**src/rtl/ecc_10_pkg.sv**
```systemverilog
// Shared definitions for the 10-bit ECC write encoder and read-side checker.
// Holds the default widths, the codeword width, the injection mode encodings,
// the parity function and the injection mask helper.
package ecc_10_pkg;

    localparam int unsigned DataWidth   = 10;
    localparam int unsigned ParityWidth = 5;
    localparam int unsigned CwWidth     = DataWidth + ParityWidth;

    typedef enum logic [1:0] {
        InjNone   = 2'b00,
        InjSingle = 2'b01,
        InjDouble = 2'b10
    } inj_mode_e;

    typedef enum logic [0:0] {
        StIdle,
        StArmed
    } inj_state_e;

    // Parity bits for a 10-bit payload; each check bit covers six data bits.
    function automatic logic [ParityWidth-1:0] ecc_parity(input logic [DataWidth-1:0] d);
        logic [ParityWidth-1:0] p;
        p[0] = d[0] ^ d[1] ^ d[3] ^ d[4] ^ d[6] ^ d[8];
        p[1] = d[0] ^ d[2] ^ d[3] ^ d[5] ^ d[6] ^ d[9];
        p[2] = d[1] ^ d[2] ^ d[3] ^ d[7] ^ d[8] ^ d[9];
        p[3] = d[4] ^ d[5] ^ d[6] ^ d[7] ^ d[8] ^ d[9];
        p[4] = d[0] ^ d[1] ^ d[2] ^ d[4] ^ d[5] ^ d[7];
        return p;
    endfunction

    // Bit-flip mask for an injected error. Positions beyond the codeword fold
    // to bit 0; the double-flip partner wraps from bit 14 back to bit 0.
    // The unused mode 2'b11 produces no flip.
    function automatic logic [CwWidth-1:0] inj_mask(input inj_mode_e mode,
                                                    input logic [3:0] pos);
        logic [CwWidth-1:0] m;
        logic [3:0]         p0;
        logic [3:0]         p1;
        m  = '0;
        p0 = (pos > 4'd14) ? 4'd0 : pos;
        p1 = (p0 == 4'd14) ? 4'd0 : p0 + 4'd1;
        case (mode)
            InjSingle: m[p0] = 1'b1;
            InjDouble: begin
                m[p0] = 1'b1;
                m[p1] = 1'b1;
            end
            default: m = '0;
        endcase
        return m;
    endfunction

endpackage

```
**src/rtl/ecc_10_enc.sv**
```systemverilog
// Combinational parity generator.
// Ports:
//   data     - 10-bit payload
//   codeword - {parity[4:0], data[9:0]}
module ecc_10_enc
    import ecc_10_pkg::*;
(
    input  logic [DataWidth-1:0] data,
    output logic [CwWidth-1:0]   codeword
);

    assign codeword = {ecc_parity(data), data};

endmodule

```
**src/rtl/ecc_10_wr_enc.sv**
```systemverilog
// ECC write-side encoder: accepts payload words, appends parity, optionally
// corrupts one word for error-injection testing, and queues codewords in a
// 2-entry buffer toward storage with an auto-incrementing address.
// Ports:
//   clk, rst_n                  - clock, async active-low reset
//   in_valid/in_ready/in_data   - upstream write handshake
//   out_valid/out_ready         - storage-side handshake
//   out_data/out_addr           - codeword and its storage address
//   inj_req/inj_mode/inj_pos    - error injection request
//   inj_done                    - one-cycle pulse on the corrupting acceptance
// Injection logic is built only when ECC_ERR_INJ_EN is defined; otherwise the
// inj_* inputs are ignored and inj_done is tied low.
module ecc_10_wr_enc
    import ecc_10_pkg::*;
#(
    parameter int unsigned DATA_WIDTH   = DataWidth,
    parameter int unsigned PARITY_WIDTH = ParityWidth,
    parameter int unsigned ADDR_WIDTH   = 4
) (
    input  logic                               clk,
    input  logic                               rst_n,
    input  logic                               in_valid,
    output logic                               in_ready,
    input  logic [DATA_WIDTH-1:0]              in_data,
    output logic                               out_valid,
    input  logic                               out_ready,
    output logic [DATA_WIDTH+PARITY_WIDTH-1:0] out_data,
    output logic [ADDR_WIDTH-1:0]              out_addr,
    input  logic                               inj_req,
    input  logic [1:0]                         inj_mode,
    input  logic [3:0]                         inj_pos,
    output logic                               inj_done
);

    localparam int unsigned CwW = DATA_WIDTH + PARITY_WIDTH;

    logic           accept;
    logic           drain;
    logic [CwW-1:0] enc_cw;
    logic [CwW-1:0] err_mask;
    logic [CwW-1:0] wr_cw;

    // ---------------------------------------------------------------------
    // Parity generation
    // ---------------------------------------------------------------------
    ecc_10_enc u_enc (
        .data     (in_data),
        .codeword (enc_cw)
    );

    assign wr_cw = enc_cw ^ err_mask;

    // ---------------------------------------------------------------------
    // Error injection FSM
    // ---------------------------------------------------------------------
`ifdef ECC_ERR_INJ_EN
    inj_state_e state_q, state_d;
    inj_mode_e  mode_q;
    logic [3:0] pos_q;
    logic       arm;

    assign arm = (state_q == StIdle) && inj_req && (inj_mode != InjNone);

    always_ff @(posedge clk or negedge rst_n) begin
        if (!rst_n) begin
            state_q <= StIdle;
            mode_q  <= InjNone;
            pos_q   <= '0;
        end else begin
            state_q <= state_d;
            if (arm) begin
                mode_q <= inj_mode_e'(inj_mode);
                pos_q  <= inj_pos;
            end
        end
    end

    always_comb begin
        state_d = state_q;
        case (state_q)
            StIdle:  if (arm)    state_d = StArmed;
            StArmed: if (accept) state_d = StIdle;
            default: state_d = StIdle;
        endcase
    end

    always_comb begin
        inj_done = 1'b0;
        err_mask = '0;
        if (state_q == StArmed && accept) begin
            inj_done = 1'b1;
            err_mask = inj_mask(mode_q, pos_q);
        end
    end
`else
    logic unused_inj;
    assign unused_inj = ^{inj_req, inj_mode, inj_pos};
    assign inj_done   = 1'b0;
    assign err_mask   = '0;
`endif

    // ---------------------------------------------------------------------
    // Two-entry output buffer
    // ---------------------------------------------------------------------
    logic [CwW-1:0]        mem_q [2];
    logic                  wr_ptr_q, wr_ptr_d;
    logic                  rd_ptr_q, rd_ptr_d;
    logic [1:0]            occ_q, occ_d;
    logic                  in_ready_q;
    logic [ADDR_WIDTH-1:0] addr_q, addr_d;

    assign accept    = in_valid && in_ready_q;
    assign drain     = out_valid && out_ready;
    assign in_ready  = in_ready_q;
    assign out_valid = (occ_q != 2'd0);
    assign out_data  = mem_q[rd_ptr_q];
    assign out_addr  = addr_q;

    always_comb begin
        occ_d    = occ_q;
        wr_ptr_d = wr_ptr_q;
        rd_ptr_d = rd_ptr_q;
        addr_d   = addr_q;
        if (accept) begin
            wr_ptr_d = ~wr_ptr_q;
        end
        if (drain) begin
            rd_ptr_d = ~rd_ptr_q;
            addr_d   = addr_q + ADDR_WIDTH'(1);
        end
        case ({accept, drain})
            2'b10:   occ_d = occ_q + 2'd1;
            2'b01:   occ_d = occ_q - 2'd1;
            default: occ_d = occ_q;
        endcase
    end

    // in_ready is registered from the post-edge occupancy so it never has a
    // combinational path from out_ready.
    always_ff @(posedge clk or negedge rst_n) begin
        if (!rst_n) begin
            mem_q[0]   <= '0;
            mem_q[1]   <= '0;
            wr_ptr_q   <= 1'b0;
            rd_ptr_q   <= 1'b0;
            occ_q      <= 2'd0;
            in_ready_q <= 1'b0;
            addr_q     <= '0;
        end else begin
            if (accept) begin
                mem_q[wr_ptr_q] <= wr_cw;
            end
            wr_ptr_q   <= wr_ptr_d;
            rd_ptr_q   <= rd_ptr_d;
            occ_q      <= occ_d;
            in_ready_q <= (occ_d < 2'd2);
            addr_q     <= addr_d;
        end
    end

endmodule

```
**config.mk**
```make
export PLATFORM = ihp-sg13g2
export DESIGN_NAME = ecc_10_wr_enc
export DESIGN_NICKNAME = d
export VERILOG_FILES = /design/src/rtl/ecc_10_pkg.sv /design/src/rtl/ecc_10_enc.sv /design/src/rtl/ecc_10_wr_enc.sv
export SDC_FILE = /design/constraint.sdc
export NUM_CORES = 1
export LEC_CHECK = 0
export BUFFER_PORTS_ARGS = -buffer_cell sg13g2_buf_4
export CELL_PAD_IN_SITES_DETAIL_PLACEMENT = 0
export CELL_PAD_IN_SITES_GLOBAL_PLACEMENT = 1
export CORE_UTILIZATION = 45
export DETAILED_ROUTE_END_ITERATION = 8
export HOLD_SLACK_MARGIN = 0.15
export PLACE_DENSITY = 0.87
export SLEW_MARGIN = 5
export SYNTH_ARGS = -nofsm -noshare
export SYNTH_HDL_FRONTEND = slang
export SYNTH_SLANG_ARGS = --single-unit
```
**constraint.sdc**
```tcl
create_clock -name clk -period 1 [get_ports clk]
set_input_delay 0.1 -clock clk [delete_from_list [all_inputs] [get_ports clk]]
set_output_delay 0.1 -clock clk [all_outputs]
set_load 0.05 [all_outputs]
```
==> impl_metrics.ini, run 1 <==
[pwr]
p_total_mw = 7.45
power_leakage_nw = 211
powerDensity_mw_per_mm2 = 1720
worst_ir_drop_vdd_uv = 11900

[synthesis]
ys_seq_area_share_pct = 57.1
avgSynthCellArea_um2 = 22.9
ys_types = 19
yosysWarnings = 1
syn_nets = 167
synth_seq_cells = 39
syn_inst = 146
syn-cell-area_mm2 = 0.00334

[worst_setup_path]
cpMostUsedCell = xnor2_1
cp-end-kind = flip-flop
crit_buf_inv = 2
required_ns = 1.09
cp_slowest_cell = dlygate4sd3_1
max_stage_delay_ns = 0.36
crit_path_max_fanout = 4
crit_type = in2reg
cp_top_family = buffers and inverters
arrival_ns = 1.06
regToRegSetupSlack_ns = 0.08
crit_path_cell_trace = dlygate4sd3_1 -> buf_4 -> xnor2_1 -> xnor2_1 -> xnor2_1 -> o21ai_1
critPathLaunchType = primary input

[placed_design]
port_buffers = 34
gp_congestion = 0.499
hpwl_um = 4470

[die]
tap_cells = 0
num_rows = 22
core_area_mm2 = 0.00715
die_x_um = 121
die-area_mm2 = 0.0147
start_util_pct = 46.8
ios = 43
fp.dieH_um = 121

[timing]
max_freq_mhz = 1030
hold_viol = 0
fin_setup_tns_ns = 0
worstMarginPinSlew_ns = 0.223
skew_ns = 0.00328
drv_slew = 0
drv_fanout = 0
slew_headroom_pct = 91.1
setup_viol = 0
final.period_utilization_pct = 97.3
period_minus_slack_ns = 0.973

[clock_network]
clk_pin_slew_worst_paths_ns = 0.04
cts_made_buffers = 9
htree_levels = 3
cts_root_buffer = buf_4
clock_sinks = 39
clk_latency_ns = 0.22
cts_tree = done
clockBufferDepth = 2

[global_route]
grt_pass1_vias = 1411
grt_usage_pct = 5.75
grt-ovfl-total = 0
grt_pass1_wl_um = 9190
antenna_found_initial = 0
grt_max_degree = 9

[final_layout]
final_cell_mix = 41 x buf_4, 38 x dfrbpq_1, 34 x mux2_1
fillers = 353
num_antenna_cells = 0
layout-drive-gt1-share_pct = 24.9
nets = 239
syn_to_final_growth_pct = 29.6
final_common_cell = buf_4
multi_input_area_mm2 = 0.00136
seq_area_mm2 = 0.00191

[drt]
ant_nets = 0
route.detailed.drc = 0
avgRoutedWirePerCell_um = 26.4
vias = 1231
wl_um = 5720
drtPass1Iterations = 4
viasPerCell = 5.67
drtIter0Drc = 45

[hold_path]
worst_hold_path_type = in2async

[outcome]
outcome = completed

[job]
maxCapViolations = 0
[synth_stat cells]
| cell | count | area share [%] |
|---|---|---|
| buf_2 | 3 | 0.81 |
| nand2_2 | 1 | 0.33 |
| o21ai_1 | 6 | 1.6 |
| mux2_2 | 2 | 1.2 |
| xor2_1 | 1 | 0.43 |
| a21oi_1 | 6 | 1.6 |
| dfrbpq_1 | 39 | 57 |
| nor2_1 | 7 | 1.5 |
| nor2_2 | 1 | 0.33 |
| nand3_1 | 2 | 0.54 |
| nand2_1 | 9 | 2.0 |
| xnor2_1 | 27 | 12 |
| buf_4 | 2 | 0.87 |
| mux2_1 | 34 | 18 |
| nand2b_1 | 1 | 0.27 |
| tielo | 1 | 0.22 |
| or2_1 | 1 | 0.27 |
| nor2b_1 | 1 | 0.27 |
| buf_1 | 2 | 0.43 |
[final cells by class]
class,instances,share of cell area [%]
Sequential cell,39,44.1
Multi-Input combinational cell,99,31.4
Timing Repair Buffer,68,21.1
Clock buffer,9,3.02
Tie cell,1,0.168
Clock inverter,1,0.126
[cell families after synthesis]
kind of cell	share of synthesized area (%)
and+or+nand+nor	5.48
other	0.217
DFF	57.1
buffers and inverters	2.12
muxes	19.6
xor gates and xnor gates	12.2
AOI/OAI and AO/OA	3.26
[metal layers]
layer	wire length, um	GRT usage (%)
Metal2	3350	14.8
Metal3	2350	8.91
Metal4	21	0
Metal5	0	0
[state kept, by name, summed over array words and instances, names as in the netlist]
register  count
out_addr      4
wr_ptr_q      1
occ_q         2
mem_q        30
in_ready      1
rd_ptr_q      1
[stage by stage]
stage | std cells | hold WS, ns | utilization (%) | cell area, um2 | setup slack [ns]
2_1_floorplan | 146 | 0.197 | - | 3340 | 0.0274
3_3_place_gp | 191 | 0.272 | 54.9 | 3920 | 0.139
3_5_place_dp | 191 | 0.278 | 54.9 | 3920 | 0.0920
4_1_cts | 213 | 0.229 | 59.7 | 4260 | -0.00395
5_1_grt | 217 | 0.232 | 60.6 | 4330 | -0.00349
6_report | 217 | 0.233 | 60.6 | 4330 | 0.0266
[path summary, 6_finish.rpt]
path                            start         to  depth (start not counted)
max                        in_data[3]  mem_q[12]                          6
max reg2reg                  wr_ptr_q  mem_q[12]                          4
max in group asynchronous       rst_n  mem_q[15]                          2
min reg2reg                 mem_q[11]  mem_q[11]                          2
min                             rst_n  mem_q[20]                          2
min in group clk            mem_q[11]  mem_q[11]                          2
[timing repair]
| action | 4_1_cts | 5_1_grt |
|---|---|---|
| setup endpoints to repair | 14 | 20 |
| pin swaps | 0 | 8 |
| resized for setup | 2 | 8 |
| hold buffers | 12 | 0 |
| endpoints found under the hold margin | 23 | 0 |
| setup buffers | 0 | 4 |
[power breakdown]
group / switching, mW / internal, mW
logic: 1.72 / 1.56
registers: 0.321 / 3.19
clock network: 0.331 / 0.332
total: 2.37 / 5.08
No activity file was read; power rests on OpenSTA's default activity.
==> inputs of run 2 (changes only) <==
--- a/config.mk
+++ b/config.mk
@@ -11,8 +11,9 @@
 export CORE_UTILIZATION = 45
 export DETAILED_ROUTE_END_ITERATION = 8
 export HOLD_SLACK_MARGIN = 0.15
-export PLACE_DENSITY = 0.87
+export PLACE_DENSITY = 0.86
 export SLEW_MARGIN = 5
 export SYNTH_ARGS = -nofsm -noshare
 export SYNTH_HDL_FRONTEND = slang
+export SYNTH_HIERARCHICAL = 1
 export SYNTH_SLANG_ARGS = --single-unit
==> run 2 against run 1 <==
Compared with the run above: critical path depth unchanged; utilization increased by 0.75 points; count of clock-buffer cells in the layout increased by 6; register-to-register slack improved by 0.02 ns; worst setup slack got worse by 0.010 ns.
==> impl_metrics.ini, run 2 <==
[drt]
wl_um = 5860
route.detailed.drc = 0
drtPass1Iterations = 4
drtIter0Drc = 100
vias = 1228
avgRoutedWirePerCell_um = 27.4
ant_nets = 0
viasPerCell = 5.74

[worst_setup_path]
required_ns = 1.11
crit_path_max_fanout = 7
cp_top_family = buffers and inverters
cp-end-kind = flip-flop
critPathLaunchType = primary input
max_stage_delay_ns = 0.38
startpoint = in_valid
regToRegStartpoint = in_ready
arrival_ns = 1.10
crit_path_cell_trace = buf_4 -> dlygate4sd3_1 -> nand2_2 -> nor2_2 -> buf_8 -> mux2_1
crit_type = in2reg
crit_buf_inv = 3
cp_slowest_cell = dlygate4sd3_1

[global_route]
grt_usage_pct = 5.65
busiest_layer = Metal2
grt_pass1_vias = 1366
use_metal4_pct = 0
metal3_usage_pct = 8.31
grt-ovfl-total = 0
grt_max_degree = 9
use_metal2_pct = 15.2
antenna_found_initial = 0
grt_pass1_wl_um = 9500

[die]
core_area_mm2 = 0.00726
ios = 43
num_rows = 22
fp.dieH_um = 123
start_util_pct = 48.0
die_x_um = 123
tap_cells = 0
die-area_mm2 = 0.0151

[placed_design]
place_inst = 180
hpwl_um = 4500
gp_congestion = 0.496
port_buffers = 34

[clock_network]
clock_sinks = 39
cts_made_buffers = 9
clk_pin_slew_worst_paths_ns = 0.04
htree_levels = 3
cts_root_buffer = buf_4
cts_tree = done
clk_latency_ns = 0.23
clockBufferDepth = 2

[synthesis]
avgSynthCellArea_um2 = 23.4
syn-cell-area_mm2 = 0.00349
ys_seq_area_share_pct = 54.8
syn_inst = 149
synth_common_cells = 41 x mux2_1, 39 x dfrbpq_1, 22 x xnor2_1
ys_types = 21
ys_dominant_reg_cell = dfrbpq_1
synth_seq_cells = 39
yosys.area.top_type = dfrbpq_1
synth.area.top_cells = dfrbpq_1 55%, mux2_1 21%, xnor2_1 9.2%
syn_nets = 170
synth_top_area_share_pct = 54.8
yosysWarnings = 4
yosysMostFrequentCell = mux2_1

[job]
maxCapViolations = 0

[timing]
slew_headroom_pct = 89.4
setup_viol = 0
hold_viol = 0
grt_setup_unrepaired = yes
drv_slew = 0
drv_fanout = 0
period_minus_slack_ns = 0.984
skew_ns = 0.00571
max_freq_mhz = 1020
final.period_utilization_pct = 98.4
worstMarginPinSlew_ns = 0.265

[hold_path]
hold_start = in_valid
worst_hold_path_type = in2reg

[final_layout]
largest_register = mem_q
final_common_cell = buf_4
final_cell_mix = 44 x buf_4, 41 x mux2_1, 37 x dfrbpq_1
num_antenna_cells = 0
layout-drive-gt1-share_pct = 29.0
syn_to_final_growth_pct = 27.8
largest_reg_flops = 30
fillers = 345
final_util_pct = 61.4
nets = 230
fin_cells = 214

[pwr]
p_total_mw = 7.57
worst_ir_drop_vdd_uv = 10500
power_leakage_nw = 216
powerDensity_mw_per_mm2 = 1700

[outcome]
outcome = completed
-- run 2: path summary, 6_finish.rpt --
| kind | end | slack, ns | depth (start not counted) |
|---|---|---|---|
| setup / recovery | mem_q[29] | 0.02 | 6 |
| hold / removal | occ_q[1] | 0.17 | 4 |
| setup reg to reg | mem_q[10] | 0.10 | 4 |
| hold reg to reg | out_addr[3] | 0.31 | 1 |
| max in group asynchronous | mem_q[0] | 0.23 | 4 |
| min in group asynchronous | mem_q[11] | 0.44 | 2 |
-- run 2: timing repair --
| action | CTS | global route |
|---|---|---|
| resized for setup | 3 | 5 |
| setup buffers | 0 | 5 |
| hold buffers | 13 | 0 |
| setup endpoints to repair | 12 | 13 |
| endpoints found under the hold margin | 24 | 0 |
| pin swaps | 0 | 4 |
-- run 2: area by class of cell --
cell class / instances / area [um2] / share of cell area (%)
inverters: 4 / 21.8 / 0.488
flip-flops and latches: 39 / 1910 / 42.9
tie cells: 1 / 7.26 / 0.163
multi-input cells: 89 / 1400 / 31.3
clock buffers: 15 / 174 / 3.91
repair buffers: 65 / 940 / 21.1
clock inverters: 1 / 5.44 / 0.122
-- run 2: report_power, final --
group          switching (mW)  internal, mW
clock network           0.366         0.400
logic                    1.66          1.65
registers               0.309          3.18
-- run 2: metrics by stage --
| stage | setup slack (ns) | instance area (um2) | TNS (ns) | hold WS, ns |
|---|---|---|---|---|
| 2_1_floorplan | 0.0953 | 3490 | 0 | 0.197 |
| 3_3_place_gp | 0.122 | 4000 | 0 | 0.270 |
| 3_5_place_dp | 0.104 | 4000 | 0 | 0.296 |
| 4_1_cts | 0.000824 | 4400 | 0 | 0.157 |
| 5_1_grt | -0.00738 | 4460 | -0.00738 | 0.163 |
| 6_report | 0.0162 | 4460 | 0 | 0.169 |
-- run 2: tightest hold or removal path, stage by stage --
cell	delay, ns
buf_4	0.06
nand3b_1	0.05
mux2_1	0.12
a21oi_1	0.03
-- run 2: cells by family after synthesis --
kind of cell | share of synthesized area (%)
multiplexers | 24.2
flip-flops | 54.8
XOR/XNOR | 11.6
buffers and inverters | 4.99
AND/OR/NAND/NOR | 2.96
AO/OA/AOI/OAI | 1.25
other | 0.208
-- run 2: metal layers --
| metal | wire, um | part of all wire [%] |
|---|---|---|
| Metal5 | 0 | 0 |
| Metal4 | 97 | 1.7 |
| Metal3 | 2490 | 43 |
| Metal2 | 3270 | 56 |
